==> src/rtl/ctrl_redirect_sequencer.sv <==
// Mispredict recovery sequencer: tracks the oldest mispredict, flushes,
// then issues a fetch redirect through a valid/ready handshake.
module ctrl_redirect_sequencer #(
  parameter int PC_W         = 32,
  parameter int AGE_W        = 7,
  parameter int FLAGS_W      = 8,
  parameter int FLUSH_CYCLES = 2,
  parameter int CNT_W        = 16
) (
  input  logic               clk,
  input  logic               reset,
  input  logic               ctrlValid_i,
  input  logic [FLAGS_W-1:0] ctrlFlags_i,
  input  logic [PC_W-1:0]    ctrlNextPC_i,
  input  logic [AGE_W-1:0]   ctrlAge_i,
  input  logic               fetchReady_i,
  output logic               flush_o,
  output logic [AGE_W-1:0]   recoverAge_o,
  output logic               redirectValid_o,
  output logic [PC_W-1:0]    redirectPC_o,
  output logic               busy_o,
  output logic [CNT_W-1:0]   mispredCount_o
);

  localparam int CW = (FLUSH_CYCLES > 1) ? $clog2(FLUSH_CYCLES) : 1;
  localparam logic [CW-1:0] CNT_INIT = CW'(FLUSH_CYCLES - 1);
  localparam logic [CNT_W-1:0] CNT_MAX = '1;

  typedef enum logic [1:0] {
    IDLE,
    FLUSH,
    REDIR
  } state_t;

  state_t            state_q, state_d;
  logic [CW-1:0]     cnt_q, cnt_d;
  logic [AGE_W-1:0]  age_q, age_d;
  logic [PC_W-1:0]   pc_q, pc_d;
  logic [CNT_W-1:0]  num_q, num_d;
  logic              misp;
  logic              capture;
  logic              unused_flags;

  assign unused_flags = ^{ctrlFlags_i[FLAGS_W-1:3], ctrlFlags_i[1]};

  // Wrap bit flips each lap of the active list, inverting index order.
  function automatic logic older(input logic [AGE_W-1:0] a,
                                 input logic [AGE_W-1:0] b);
    if (a[AGE_W-1] == b[AGE_W-1])
      return a[AGE_W-2:0] < b[AGE_W-2:0];
    return a[AGE_W-2:0] > b[AGE_W-2:0];
  endfunction

  always_comb begin
    misp    = ctrlValid_i & ctrlFlags_i[2] & ctrlFlags_i[0];
    capture = misp & ((state_q == IDLE) | older(ctrlAge_i, age_q));
    state_d = state_q;
    cnt_d   = cnt_q;
    age_d   = age_q;
    pc_d    = pc_q;
    num_d   = num_q;
    unique case (state_q)
      IDLE: ;
      FLUSH: begin
        if (cnt_q == '0) state_d = REDIR;
        else             cnt_d   = cnt_q - CW'(1);
      end
      REDIR: begin
        if (fetchReady_i) state_d = IDLE;
      end
      default: state_d = IDLE;
    endcase
    // An older mispredict overrides any progress, even a same-cycle handshake.
    if (capture) begin
      state_d = FLUSH;
      cnt_d   = CNT_INIT;
      age_d   = ctrlAge_i;
      pc_d    = ctrlNextPC_i;
      if (num_q != CNT_MAX) num_d = num_q + CNT_W'(1);
    end
  end

  always_ff @(posedge clk or negedge reset) begin
    if (!reset) begin
      state_q <= IDLE;
      cnt_q   <= '0;
      age_q   <= '0;
      pc_q    <= '0;
      num_q   <= '0;
    end else begin
      state_q <= state_d;
      cnt_q   <= cnt_d;
      age_q   <= age_d;
      pc_q    <= pc_d;
      num_q   <= num_d;
    end
  end

  assign flush_o         = (state_q == FLUSH);
  assign redirectValid_o = (state_q == REDIR);
  assign busy_o          = (state_q != IDLE);
  assign recoverAge_o    = age_q;
  assign redirectPC_o    = pc_q;
  assign mispredCount_o  = num_q;

endmodule

==> config.mk <==
export PLATFORM = ihp-sg13g2
export DESIGN_NAME = ctrl_redirect_sequencer
export DESIGN_NICKNAME = d
export VERILOG_FILES = /design/src/rtl/ctrl_redirect_sequencer.sv
export SDC_FILE = /design/constraint.sdc
export NUM_CORES = 1
export LEC_CHECK = 0
export BUFFER_PORTS_ARGS = -buffer_cell sg13g2_buf_2
export CORE_MARGIN = 25
export CORE_UTILIZATION = 45
export DETAILED_ROUTE_END_ITERATION = 10
export GPL_TIMING_DRIVEN = 1
export PLACE_DENSITY = 0.84
export SYNTH_ARGS = -nofsm -noshare
export SYNTH_HDL_FRONTEND = slang
export SYNTH_SLANG_ARGS = --single-unit
==> constraint.sdc <==
create_clock -name clk -period 1.5 [get_ports clk]
set_clock_uncertainty 0.05 [all_clocks]
set_input_delay 0.15 -clock clk [delete_from_list [all_inputs] [get_ports clk]]
set_output_delay 0.15 -clock clk [all_outputs]
set_load 0.1 [all_outputs]
==> ihp-sg13g2_excerpts/config.mk <==
# Some lines of ihp-sg13g2/config.mk
# The design's config.mk overrides what is set with ?=.
export DONT_USE_CELLS += \
sg13g2_lgcp_1 \
sg13g2_sighold \
sg13g2_slgcp_1 \
sg13g2_dfrbp_2
export CORE_MARGIN ?= 17.5
export PLACE_DENSITY ?= 0.65
export MIN_ROUTING_LAYER    ?= Metal2
export MAX_ROUTING_LAYER    ?= Metal5
==> ihp-sg13g2_excerpts/tech.lef <==
# Some lines of ihp-sg13g2/lef/sg13g2_tech.lef
LAYER Metal2
  TYPE ROUTING ;
  DIRECTION VERTICAL ;
  PITCH 0.48 ;
  WIDTH 0.20 ;
END Metal2
LAYER Metal3
  TYPE ROUTING ;
  DIRECTION HORIZONTAL ;
  PITCH 0.42 ;
  WIDTH 0.20 ;
END Metal3
LAYER Metal4
  TYPE ROUTING ;
  DIRECTION VERTICAL ;
  PITCH 0.48 ;
  WIDTH 0.20 ;
END Metal4
LAYER Metal5
  TYPE ROUTING ;
  DIRECTION HORIZONTAL ;
  PITCH 0.42 ;
  WIDTH 0.20 ;
END Metal5
# Some lines of ihp-sg13g2/lef/sg13g2_stdcell.lef
SITE CoreSite
  CLASS CORE ;
  SIZE 0.48 BY 3.78 ;
END CoreSite
==> ihp-sg13g2_excerpts/setRC.tcl <==
# Some lines of ihp-sg13g2/setRC.tcl
# Resistance in kohm and capacitance in pF, per um of wire. Final timing uses extracted values instead.
set_layer_rc -layer Metal2 -resistance 2.53519E-03 -capacitance 1.69121E-04
set_layer_rc -layer Metal3 -resistance 1.54329E-03 -capacitance 1.82832E-04
set_layer_rc -layer Metal4 -resistance 6.31424E-04 -capacitance 1.66454E-04
set_layer_rc -layer Metal5 -resistance 6.84051E-04 -capacitance 8.57431E-05
set_wire_rc -signal -resistance 2.07259E-03 -capacitance 1.73072E-04
set_wire_rc -clock -resistance 2.48603E-03 -capacitance 1.44812E-04
==> ihp-sg13g2_excerpts/cells.lib <==
/* Parts of the Liberty data used for synthesis and timing (excerpt, values as in the source). It
   holds, for a selection of cell families, the type with the most total area after synthesis (run
   1). It also covers part of the worst setup path after synthesis (run 1). Some of that path's arcs
   have their delay table, with only the index points near the path's slews and loads. Of an arc's
   conditions, only those that set its delay on the path are kept. Further tables are examples, with
   their first few index points only. Everything else is left out. */
/* ihp-sg13g2/lib/sg13g2_stdcell_typ_1p20V_25C.lib */
library (sg13g2_stdcell_typ_1p20V_25C) {
  delay_model : table_lookup;
  capacitive_load_unit (1,pf);
  leakage_power_unit : "1pW";
  time_unit : "1ns";
  voltage_unit : "1V";
  nom_temperature : 25;
  nom_voltage : 1.2;
  operating_conditions (sg13g2_stdcell_typ_1p20V_25C) {
    process : 1;
    temperature : 25;
    voltage : 1.2;
  }
  lu_table_template (TIMING_DELAY_7x7ds1) {
    variable_1 : input_net_transition;
    variable_2 : total_output_net_capacitance;
  }
  power_lut_template (passive_POWER_7x1ds1) {
    variable_1 : input_transition_time;
  }
  cell (sg13g2_and2_2) {
    area : 10.8864;
    pin (X) {
      direction : "output";
      function : "(A*B)";
      timing () {
        related_pin : "B";
        timing_sense : positive_unate;
        timing_type : combinational;
        cell_rise (TIMING_DELAY_7x7ds1) {
          index_1 ("0.0186, 0.0966");
          index_2 ("0.001, 0.0468");
          values ( \
            "0.0863817, 0.164218", \
            "0.119986, 0.198528" \
          );
        }
      }
    }
    pin (A) {
      direction : "input";
      capacitance : 0.00253864;
    }
    pin (B) {
      direction : "input";
      capacitance : 0.00255322;
    }
  }
  cell (sg13g2_and3_1) {
    area : 12.7008;
    pin (X) {
      direction : "output";
      function : "(A*B*C)";
      timing () {
        related_pin : "C";
        timing_sense : positive_unate;
        timing_type : combinational;
        cell_rise (TIMING_DELAY_7x7ds1) {
          index_1 ("0.0186, 0.0966, 0.174");
          index_2 ("0.001, 0.0234, 0.039");
          values ( \
            "0.102966, 0.178324, 0.22243", \
            "0.132, 0.208011, 0.252019", \
            "0.152779, 0.230248, 0.274508" \
          );
        }
      }
    }
    pin (A) {
      direction : "input";
      capacitance : 0.00253572;
    }
    pin (B) {
      direction : "input";
      capacitance : 0.00251441;
    }
    pin (C) {
      direction : "input";
      capacitance : 0.00252248;
    }
  }
  cell (sg13g2_buf_8) {
    area : 23.5872;
    cell_leakage_power : 692.69;
    pin (X) {
      direction : "output";
      function : "A";
    }
    pin (A) {
      direction : "input";
      capacitance : 0.00856578;
    }
  }
  cell (sg13g2_dfrbpq_1) {
    area : 48.9888;
    cell_leakage_power : 510.516;
    pin (Q) {
      direction : "output";
      function : "IQ";
      timing () {
        related_pin : "CLK";
        timing_sense : non_unate;
        timing_type : rising_edge;
        cell_rise (TIMING_DELAY_7x7ds1) {
          index_1 ("0.0186, 0.0966, 0.174");
          index_2 ("0.0648, 0.108, 0.18");
          values ( \
            "0.336742, 0.456284, 0.655461", \
            "0.374646, 0.494267, 0.693571", \
            "0.400172, 0.519756, 0.718981" \
          );
        }
      }
    }
    pin (CLK) {
      direction : "input";
      capacitance : 0.00276968;
      internal_power () {
        rise_power (passive_POWER_7x1ds1) {
          index_1 ("0.0186, 0.0966");
          values ( \
            "0.0110468, 0.0106605" \
          );
        }
      }
    }
    pin (D) {
      direction : "input";
      capacitance : 0.00141962;
    }
    pin (RESET_B) {
      direction : "input";
      capacitance : 0.00508666;
    }
    ff (IQ,IQN) {
      clear : "RESET_B'";
      clocked_on : "CLK";
      next_state : "D";
    }
  }
  cell (sg13g2_mux2_1) {
    area : 18.144;
    cell_leakage_power : 246.339;
    pin (X) {
      direction : "output";
      function : "(!S*A0)+(S*A1)";
    }
    pin (A0) {
      direction : "input";
      capacitance : 0.00278055;
    }
    pin (A1) {
      direction : "input";
      capacitance : 0.00288461;
    }
    pin (S) {
      direction : "input";
      capacitance : 0.00505031;
    }
  }
  cell (sg13g2_nand3b_1) {
    area : 12.7008;
    cell_leakage_power : 134.524;
    pin (Y) {
      direction : "output";
      function : "!(!A_N*B*C)";
      timing () {
        related_pin : "C";
        timing_sense : negative_unate;
        timing_type : combinational;
        cell_rise (TIMING_DELAY_7x7ds1) {
          index_1 ("0.174, 0.3294");
          index_2 ("0.001, 0.0234, 0.039");
          values ( \
            "0.0798479, 0.175476, 0.224255", \
            "0.103538, 0.231987, 0.292106" \
          );
        }
      }
    }
    pin (A_N) {
      direction : "input";
      capacitance : 0.00222256;
    }
    pin (B) {
      direction : "input";
      capacitance : 0.00297309;
    }
    pin (C) {
      direction : "input";
      capacitance : 0.00298984;
    }
  }
  cell (sg13g2_xnor2_1) {
    area : 14.5152;
    pin (Y) {
      direction : "output";
      function : "!(A^B)";
      timing () {
        related_pin : "B";
        timing_sense : positive_unate;
        timing_type : combinational;
        when : "A";
        cell_rise (TIMING_DELAY_7x7ds1) {
          index_1 ("0.0186, 0.0966");
          index_2 ("0.001, 0.0234");
          values ( \
            "0.0680719, 0.134896", \
            "0.100331, 0.168662" \
          );
        }
      }
    }
    pin (A) {
      direction : "input";
      capacitance : 0.00562179;
    }
    pin (B) {
      direction : "input";
      capacitance : 0.00508831;
    }
  }
}
Cells and area after synthesis (run 1), for the excerpt's cell types
{ "synth_cells_by_type": {"columns": ["cell", "n", "total_area_um2"], "rows": [
  ["dfrbpq_1", 58, 2841.4],
  ["mux2_1", 42, 762.0],
  ["buf_8", 5, 117.9],
  ["nand3b_1", 8, 101.6],
  ["xnor2_1", 7, 101.6],
  ["and3_1", 2, 25.4],
  ["and2_2", 1, 10.9],
  ["other types (23)", 78, 754.8],
  ["all cells", 201, 4715.6]
]} }

Slew, load and delay along the worst setup path after synthesis (run 1)
Ideal clock, no wire load.
{ "synth_path_start": {"kind": "register -> register", "launch_clk_at_ns": 0.0000} }
{ "synth_path_arcs": {"columns": ["cell", "arc", "edge_in_out", "input_transition_ns", "load_cap_pF", "arc_delay_ns", "out_arrival_ns"], "rows": [
  ["dfrbpq_1", "CLK->Q", "rise->rise", 0.0000, 0.1114, 0.4568, 0.4568],
  ["and4_1", "B->X", "rise->rise", 0.4561, 0.0088, 0.2703, 0.7271],
  ["and3_1", "C->X", "rise->rise", 0.0713, 0.0088, 0.1489, 0.8760],
  ["and3_2", "C->X", "rise->rise", 0.0654, 0.0117, 0.1638, 1.0398],
  ["and2_2", "B->X", "rise->rise", 0.0649, 0.0156, 0.1312, 1.1710],
  ["nand4_1", "C->Y", "rise->fall", 0.0651, 0.0115, 0.1789, 1.3499],
  ["nand3b_1", "C->Y", "fall->rise", 0.2249, 0.0051, 0.1071, 1.4570],
  ["xnor2_1", "B->Y", "rise->rise", 0.0799, 0.0014, 0.0946, 1.5517]
]} }
{ "synth_capture": {"t_arrival_ns": 1.5517, "required_ns": 1.3102, "path_slack_ns": -0.2414} }

==> impl_metrics.tcl, run 1 <==
set metrics [dict create \
    ys_seq_elements 58 \
    hpwlAfterDp_um 8241 \
    clkTransAtPathRegs_ns 0.03 \
    synth.cell_area_mm2 0.004716 \
    setup_viol 0 \
    routed_wl_um 11720 \
    maxCapViolations 0 \
    drtPass1Iterations 4 \
    critical_path_class "input port to flip-flop" \
    cts_tree "built" \
    grtUsageTotal 0.06921 \
    synthCells 201 \
    internal_power_w 0.004838 \
    power_leakage_nw 262.0 \
    avgSynthCellArea_um2 23.46 \
    finalHoldViolations 0 \
    start_util 0.4715 \
    nets 434 \
    finalCritPeriodShare 0.9714 \
    pwr-share-clk 0.162 \
    grt_first_pass_wirelength_um 17320 \
    reg2reg_slack_ns 0.10 \
    metal4_length_um 86 \
    dr_wl_metal3_um 4826 \
    io_buffers 102 \
    die_w_um 152.4 \
    yosysSeqAreaShare 0.6025 \
    post-place-ws_ns -0.02346 \
    num_vias 2086 \
    postRouteAntennaNets 0 \
    switchingPower_w 0.003521 \
    cts_made_buffers 17 \
    routedWlPerCell_um 29.67 \
    p_sw_frac 0.4212 \
    syn_to_final_growth_pct 46.59 \
    slew_violations 0 \
    htree_levels 4 \
    io_pins 109 \
    grt_setup_unrepaired "true" \
    cts_sinks 58 \
    setup.worst_path.end_class "flip-flop" \
    drv_fanout 1 \
    tapCellCount 0 \
    worst_hold_slack_ns 0.02392 \
    die_h_um 152.4 \
    antenna_found_initial 0 \
    fmaxAchievable_mhz 686.3 \
    power_density_mw_per_mm2 1209 \
    metal2Wirelength_um 6805 \
    grt-ovfl-total 0 \
    yosys.cell_types.count 30 \
    start_kind "input port" \
    grt_pass1_vias 2294 \
    seqPwrFrac 0.392 \
    drive_gt1_frac 0.3772 \
    cts-root-buf "buf_4" \
    floorplan.rows 26 \
    nFillCells 423 \
    relSlewSlack 0.9081 \
    final_cell_mix "buf_2 (109), dfrbpq_1 (47), mux2_1 (42)" \
    antenna_cells 0 \
    via_per_inst 5.281 \
    hold_path_class "input port to async pin" \
    combPwrFrac 0.447 \
    grt_max_degree 17 \
    core-area_mm2 0.01000 \
    worst-endpoint-arrival_ns 1.62 \
    gp_congestion 0.5555 \
    clk_latency_ns 0.33 \
    yosysWarnings 1 \
    initialDrtViolationCount 83 \
    worst_pin_slew_ns 0.2303 \
    crit_fanout 7 \
    cts_buffer_depth 2 \
    violations "fanout limit" \
    ir_drop_uv 14920 \
    crit_required_ns 1.66 \
    die-area_mm2 0.02322 \
    synthesis.nets 252 \
    min_period_ns 1.457 \
    fin_ws_ns 0.04296 \
    final_common_cell "buf_2" \
    drc 0 \
    finalSetupTns_ns 0 \
    status "finished, violations left" \
]
-- layer usage --
metal,global-route usage,part of all wire,up-vias
Metal1,-,-,1124
Metal2,0.1822,0.58,946
Metal3,0.1035,0.41,16
Metal4,0,0.0073,0
Metal5,0,0,-
-- metrics by stage --
step / power (W) / cells / utilization / cell area, µm²
3_3_place_gp: 0.006880 / 324 / 0.5771 / 5772
6_report: 0.008359 / 395 / 0.6912 / 6913
2_1_floorplan: 0.006182 / 201 / - / 4736
3_5_place_dp: 0.006937 / 324 / 0.5771 / 5772
5_1_grt: 0.008657 / 395 / 0.6912 / 6913
4_1_cts: 0.008366 / 394 / 0.6890 / 6891
-- final timing paths --
check                                        start                 end  cells after the start
worst max-delay path                  ctrlAge_i[6]  mispredCount_o[12]                     10
worst min-delay path                         reset    redirectPC_o[31]                      1
worst max register to register     recoverAge_o[5]  mispredCount_o[14]                      9
worst min register to register  mispredCount_o[11]  mispredCount_o[11]                      1
max in group asynchronous                    reset     redirectPC_o[1]                      3
min in group clk                      ctrlAge_i[5]     recoverAge_o[5]                      3
-- worst max-delay path: stages --
cell and delay (ns):
dlygate4sd3_1 0.36, buf_2 0.08, xnor2_1 0.11, nand2b_1 0.10
or4_1 0.16, o21ai_1 0.14, nor2_2 0.07, buf_4 0.11
nor3_1 0.15, mux2_1 0.19
-- power by group through the flow --
stage	clock [W]	combinational [W]	sequential [W]
global route	0.00145	0.00388	0.00334
detailed placement	0	0.00365	0.00328
floorplan	0	0.000907	0.00528
CTS	0.00136	0.00373	0.00327
finish	0.00135	0.00373	0.00327
global placement	0	0.00363	0.00325
-- state kept, by name, indices dropped and copies added (netlist names) --
register	cells
redirectPC_o	32
mispredCount_o	16
recoverAge_o	7
state_q	2
cnt_q	1
-- cell usage after synthesis, drive strengths merged --
cell / count / area [µm²]
and2: 3 / 29.03
buf: 7 / 139.7
nand3: 6 / 54.43
nor2: 10 / 72.58
dfrbpq: 58 / 2841
nand2b: 6 / 54.43
nand4: 3 / 32.66
o21ai: 5 / 45.36
xnor2: 7 / 101.6
mux2: 42 / 762.0
a221oi: 2 / 29.03
xor2: 6 / 87.09
nand3b: 8 / 101.6
a22oi: 1 / 10.85
nor4: 1 / 21.77
nand2: 8 / 58.06
nor2b: 6 / 58.06
a21oi: 1 / 14.52
and4: 2 / 29.03
or4: 2 / 29.03
inv: 8 / 43.55
nor3: 5 / 52.62
and3: 3 / 38.10
or2: 1 / 9.072
-- what timing repair did --
action                                  CTS  global route
endpoints found under the setup margin    0            42
hold buffers                             39             0
endpoints found under the hold margin    39             0
gates resized for setup                   0             5
setup buffers                             0             1
-- area by class of cell --
type | instances | area [µm²] | area share
Sequential cell | 58 | 2861 | 0.4139
Clock inverter | 6 | 32.66 | 0.004724
Timing Repair Buffer | 170 | 1831 | 0.2648
Inverter | 8 | 43.55 | 0.006299
Clock buffer | 25 | 450.0 | 0.06509
Multi-Input combinational cell | 128 | 1695 | 0.2451
-- cell families after synthesis --
family,synth area share
simple gates,0.1358
buf+inv,0.03886
flops,0.6025
compound gates,0.02115
xor+xnor,0.04002
mux,0.1616
Power figures use the tool's default switching activity.
==> run 2: changes to the inputs <==
CORE_UTILIZATION = 40   (was 45)
PLACE_DENSITY = 0.77   (was 0.84)
==> run 2 against run 1 <==
Against the previous run:
- the run still ends with fanout limit unresolved
- register-to-register slack about the same
- core utilization down 7.5 points
- final area up 1.8%
- non-clock buffer count up 3
- critical path depth unchanged
- first-iteration DRC count up 69%
- clock power about the same
- maximum frequency up 1.7%
- global-route usage down 0.88 points
- routed wire length down 6.5%
- largest cell class unchanged
==> impl_metrics.tcl, run 2 (same netlist as run 1, synthesis figures left out) <==
set metrics [dict create \
    die-area_mm2 0.02515 \
    final_core_util 0.6159 \
    cts-root-buf "buf_4" \
    finalCritPeriodShare 0.9551 \
    antenna_cells 0 \
    critical_path_class "input port to flip-flop" \
    critical_path.cell_chain "dlygate4sd3_1 > buf_2 > nor2b_1 > or4_1 > a221oi_1 > o21ai_1 > nor2_2 > buf_8 > buf_2 > mux2_1" \
    cp.depth 10 \
    nFillCells 568 \
    worst_path_largest_cell_delay_ns 0.36 \
    num_vias 2093 \
    start_util 0.4125 \
    hp-start "ctrlAge_i[5]" \
    routed_wl_um 10960 \
    status "finished, violations left" \
    syn_to_final_growth_pct 49.29 \
    setup_viol 0 \
    start_kind "input port" \
    largest_register_ffs 32 \
    r2r_start "recoverAge_o[6]" \
    cts_sinks 58 \
    cpMostUsedCell "buf_2" \
    cts_buffer_depth 2 \
    drv_fanout 1 \
    min_period_ns 1.433 \
    crit_family "buffers and inverters" \
    r2r-end "mispredCount_o[13]" \
    drtPass1Iterations 4 \
    final_common_cell "buf_2" \
    worst_pin_slew_ns 0.2349 \
    crit_slowest_cell "dlygate4sd3_1" \
    combPwrFrac 0.454 \
    io_pins 109 \
    path_buf_inv 4 \
    design_area_mm2 0.007040 \
    hpwlAfterDp_um 7959 \
    ir_drop_uv 9352 \
    tapCellCount 0 \
    core-area_mm2 0.01143 \
    grtUsageTotal 0.06040 \
    drc 0 \
    fmaxAchievable_mhz 698.0 \
    seqPwrFrac 0.387 \
    p_sw_frac 0.4162 \
    grt_first_pass_wirelength_um 16750 \
    cts_made_buffers 17 \
    whs_path_depth 3 \
    placed_cell_area_mm2 0.005792 \
    violations "fanout limit" \
    slew_violations 0 \
    floorplan.rows 28 \
    routedWlPerCell_um 27.53 \
    switchingPower_w 0.003501 \
    initialDrtViolationCount 140 \
    clk_latency_ns 0.33 \
    grt_setup_unrepaired "true" \
    cts_tree "built" \
    setup.worst_path.end_class "flip-flop" \
    maxCapViolations 0 \
    io_buffers 102 \
    hold_path_class "input port to flip-flop" \
    reg2reg_slack_ns 0.09 \
    die_w_um 158.6 \
    relSlewSlack 0.9063 \
    nets 437 \
    via_per_inst 5.259 \
    final_cell_mix "buf_2 (110), dfrbpq_1 (47), mux2_1 (42)" \
    postRouteAntennaNets 0 \
    internal_power_w 0.004911 \
    finalHoldViolations 0 \
    htree_levels 4 \
    crit_required_ns 1.66 \
    grt_max_degree 17 \
    die_h_um 158.6 \
    gp_congestion 0.5316 \
    clkTransAtPathRegs_ns 0.03 \
    antenna_found_initial 0 \
    min_to "recoverAge_o[5]" \
    pwr-share-clk 0.160 \
    totalPowerFinal_w 0.008412 \
    power_density_mw_per_mm2 1195 \
    worst-endpoint-arrival_ns 1.60 \
    rr_worst_depth 8 \
    drive_gt1_frac 0.3894 \
    power_leakage_nw 335.9 \
    grt-ovfl-total 0 \
    grt_pass1_vias 2344 \
    crit_fanout 7 \
]
[run 2: changes by cell type in the layout (fill, tap and decap cells not counted), sizes merged]
cell,before,now
buf,156,158
dlygate4sd2,0,1
[run 2: power by group through the flow]
stage          logic (W)  clock network (W)  registers (W)
3_5_place_dp     0.00368                  0        0.00327
6_report         0.00382            0.00134        0.00325
4_1_cts          0.00375            0.00137        0.00325
3_3_place_gp     0.00366                  0        0.00325
5_1_grt          0.00396            0.00145        0.00332
2_1_floorplan   0.000907                  0        0.00528
[run 2: routing by layer]
layer	wire [µm]	up-vias	track usage
Metal5	0	-	0
Metal4	42	0	0
Metal3	4686	13	0.09044
Metal2	6230	951	0.1589
Metal1	-	1129	-
[run 2: layout make-up]
type	count	area, µm²	area share
Sequential cell	58	2861	0.4064
Multi-Input combinational cell	128	1706	0.2423
Inverter	8	43.55	0.006186
Timing Repair Buffer	173	1947	0.2765
Clock buffer	25	450.0	0.06392
Clock inverter	6	32.66	0.004639
[run 2: repair_timing]
item,in CTS,in global routing
hold buffers,40,0
setup buffers,0,5
endpoints found under the hold margin,42,0
endpoints found under the setup margin,0,50
gates resized for setup,0,14
[run 2: tightest hold or removal path, delay by kind of cell]
family | cells | cell delay, ns
buf+inv | 2 | 0.14
mux | 1 | 0.12
[run 2: worst max path at each step]
stage | to | startpoint
2_1_floorplan | mispredCount_o[9] | mispredCount_o[1]
3_3_place_gp | redirectPC_o[1] | ctrlAge_i[5]
3_5_place_dp | redirectPC_o[1] | ctrlAge_i[5]
4_1_cts | redirectPC_o[1] | ctrlAge_i[2]
5_1_grt | mispredCount_o[14] | recoverAge_o[6]
6_report | redirectPC_o[17] | ctrlAge_i[2]
[run 2: per-stage QoR]
step           hold slack, ns  setup TNS, ns  worst slack, ns  instances
5_1_grt               0.05489       -0.05965         -0.02542        398
6_report              0.06706              0          0.06738        398
3_5_place_dp           0.2210       -0.04037         -0.01452        323
4_1_cts               0.04720              0          0.01097        394
2_1_floorplan          0.1970        -0.2272         -0.05709        201
3_3_place_gp           0.2227              0          0.01249        323
==> run 3: changes to the inputs <==
clock period = 1.4 ns   (was 1.5 ns; I/O delays follow)
==> run 3 against run 2 <==
Against the previous run:
- the run still ends with fanout limit unresolved
- routed wire length rose by 3.6%
- critical path depth down 2
- hold slack got worse by 0.036 ns
- global-route usage rose by 0.14 points
- sequential power rose by 6.8%
- via count grew 2.4%
- final area rose by 4.6%
- non-clock buffer count increased by 19
- clock power increased by 9%
- die area did not move
- critical endpoint is now mispredCount_o[9]
- largest power group unchanged
==> impl_metrics.tcl, run 3 (same netlist as run 1, synthesis figures left out) <==
set metrics [dict create \
    hpwlAfterDp_um 8254 \
    dp_cells 330 \
    combPwrFrac 0.464 \
    internal_power_w 0.005406 \
    ir_drop_uv 14860 \
    finalCritPeriodShare 0.9931 \
    fmaxAchievable_mhz 719.3 \
    largest_register_ffs 32 \
    initialDrtViolationCount 137 \
    final_cell_mix "buf_2 (107), dfrbpq_1 (47), mux2_1 (42), buf_1 (42), dlygate4sd3_1 (39)" \
    die_h_um 158.6 \
    grtUsageTotal 0.06182 \
    crit_required_ns 1.55 \
    worst_path_largest_cell_delay_ns 0.19 \
    cts-root-buf "buf_4" \
    clk_latency_ns 0.32 \
    cts_buffer_depth 2 \
    rr_worst_depth 8 \
    grt_max_degree 17 \
    power_leakage_nw 325.1 \
    worst-endpoint-arrival_ns 1.54 \
    tapCellCount 0 \
    min_period_ns 1.390 \
    routed_wl_um 11350 \
    die_w_um 158.6 \
    totalPowerFinal_w 0.009201 \
    drc 0 \
    grt_pass1_vias 2309 \
    critical_path.cell_chain "and4_1 > and3_1 > and3_2 > and2_2 > nand4_1 > buf_1 > nand3b_1 > xnor2_1" \
    worst_pin_slew_ns 0.2279 \
    postRouteAntennaNets 0 \
    hold_path_class "input port to flip-flop" \
    setup_viol 0 \
    pwr-share-clk 0.158 \
    p_sw_frac 0.4124 \
    final_common_cell "buf_2" \
    crit_slowest_cell "dfrbpq_2" \
    slew_violations 0 \
    routedWlPerCell_um 27.16 \
    start_util 0.4125 \
    drv_fanout 1 \
    gp_congestion 0.5257 \
    grt-ovfl-total 0 \
    critical_path_class "flip-flop to flip-flop" \
    grt_first_pass_wirelength_um 17240 \
    via_per_inst 5.129 \
    fin_cells 418 \
    die-area_mm2 0.02515 \
    cts_made_buffers 17 \
    io_pins 109 \
    cts_sinks 58 \
    switchingPower_w 0.003794 \
    relSlewSlack 0.9091 \
    syn_to_final_growth_pct 56.14 \
    whs_path_depth 3 \
    seqPwrFrac 0.378 \
    start_kind "flip-flop" \
    nFillCells 541 \
    maxCapViolations 0 \
    power_density_mw_per_mm2 1250 \
    cts_tree "built" \
    setup.worst_path.end_class "flip-flop" \
    htree_levels 4 \
    status "finished, violations left" \
    antenna_cells 0 \
    violations "fanout limit" \
    core-area_mm2 0.01143 \
    drive_gt1_frac 0.3876 \
    antenna_found_initial 0 \
    clkTransAtPathRegs_ns 0.03 \
    num_vias 2144 \
    drtPass1Iterations 4 \
    floorplan.rows 28 \
    final_core_util 0.6441 \
    finalHoldViolations 0 \
    io_buffers 102 \
    crit_fanout 4 \
    grt_setup_unrepaired "true" \
    nets 456 \
]
-- run 3: changes by cell type in the layout (fill, tap and decap cells not counted) --
cell / before / now
buf_1: 23 / 42
buf_16: 0 / 5
buf_2: 110 / 107
buf_4: 1 / 3
buf_8: 24 / 22
dlygate4sd2_1: 1 / 0
nor2_1: 8 / 3
nor2_2: 2 / 7
-- run 3: through the flow --
stage | area (µm²) | hold WS [ns] | setup WS (ns) | TNS (ns)
3_3_place_gp | 5969 | 0.2210 | -0.03301 | -0.4861
4_1_cts | 7105 | 0.02206 | 0.0007688 | 0
6_report | 7363 | 0.03134 | 0.009717 | 0
2_1_floorplan | 4881 | 0.1870 | -0.1571 | -2.840
3_5_place_dp | 5969 | 0.2238 | -0.09598 | -1.154
5_1_grt | 7363 | 0.006635 | -0.09120 | -2.011
-- run 3: area by class of cell --
cell class | instances | area [µm²] | area share
clock buffer | 26 | 457.2 | 0.06210
clock inverter | 6 | 32.66 | 0.004436
inverter | 8 | 43.55 | 0.005914
multi-input combinational | 128 | 1724 | 0.2341
sequential | 58 | 2861 | 0.3886
timing repair buffer | 192 | 2244 | 0.3048
-- run 3: power by group through the flow --
stage / clock network [W] / registers (W) / logic [W]
floorplan: 0 / 0.00565 / 0.00107
global placement: 0 / 0.00348 / 0.00401
detailed placement: 0 / 0.00349 / 0.00406
CTS: 0.00149 / 0.00349 / 0.00412
global route: 0.00158 / 0.00354 / 0.00445
finish: 0.00146 / 0.00347 / 0.00427
-- run 3: routing by layer --
metal | vias to the layer above | GRT usage | wire length, µm
Metal5 | - | 0 | 2
Metal4 | 2 | 0.001229 | 157
Metal3 | 35 | 0.09234 | 4622
Metal2 | 936 | 0.1617 | 6569
Metal1 | 1171 | - | -
-- run 3: final timing paths --
path	startpoint	to	slack [ns]
worst max-delay path	mispredCount_o[3]	mispredCount_o[9]	0.01
worst min-delay path	ctrlAge_i[3]	recoverAge_o[3]	0.03
worst max register to register	mispredCount_o[3]	mispredCount_o[9]	0.01
worst min register to register	mispredCount_o[5]	mispredCount_o[5]	0.24
max in group asynchronous	reset	mispredCount_o[5]	0.53
min in group asynchronous	reset	redirectPC_o[15]	0.37
-- run 3: what timing repair did --
action / 4_1_cts / 5_1_grt
pin swaps: 2 / 10
endpoints found under the hold margin: 39 / 1
gates resized for setup: 1 / 10
setup endpoints to repair: 5 / 51
hold buffers: 38 / 1
setup buffers: 3 / 14
-- run 3: critical path, delay by kind of cell (launching register included) --
family,cells,cell delay (ns)
simple gates,6,0.83
flops,1,0.19
xor+xnor,1,0.09
buf+inv,1,0.11
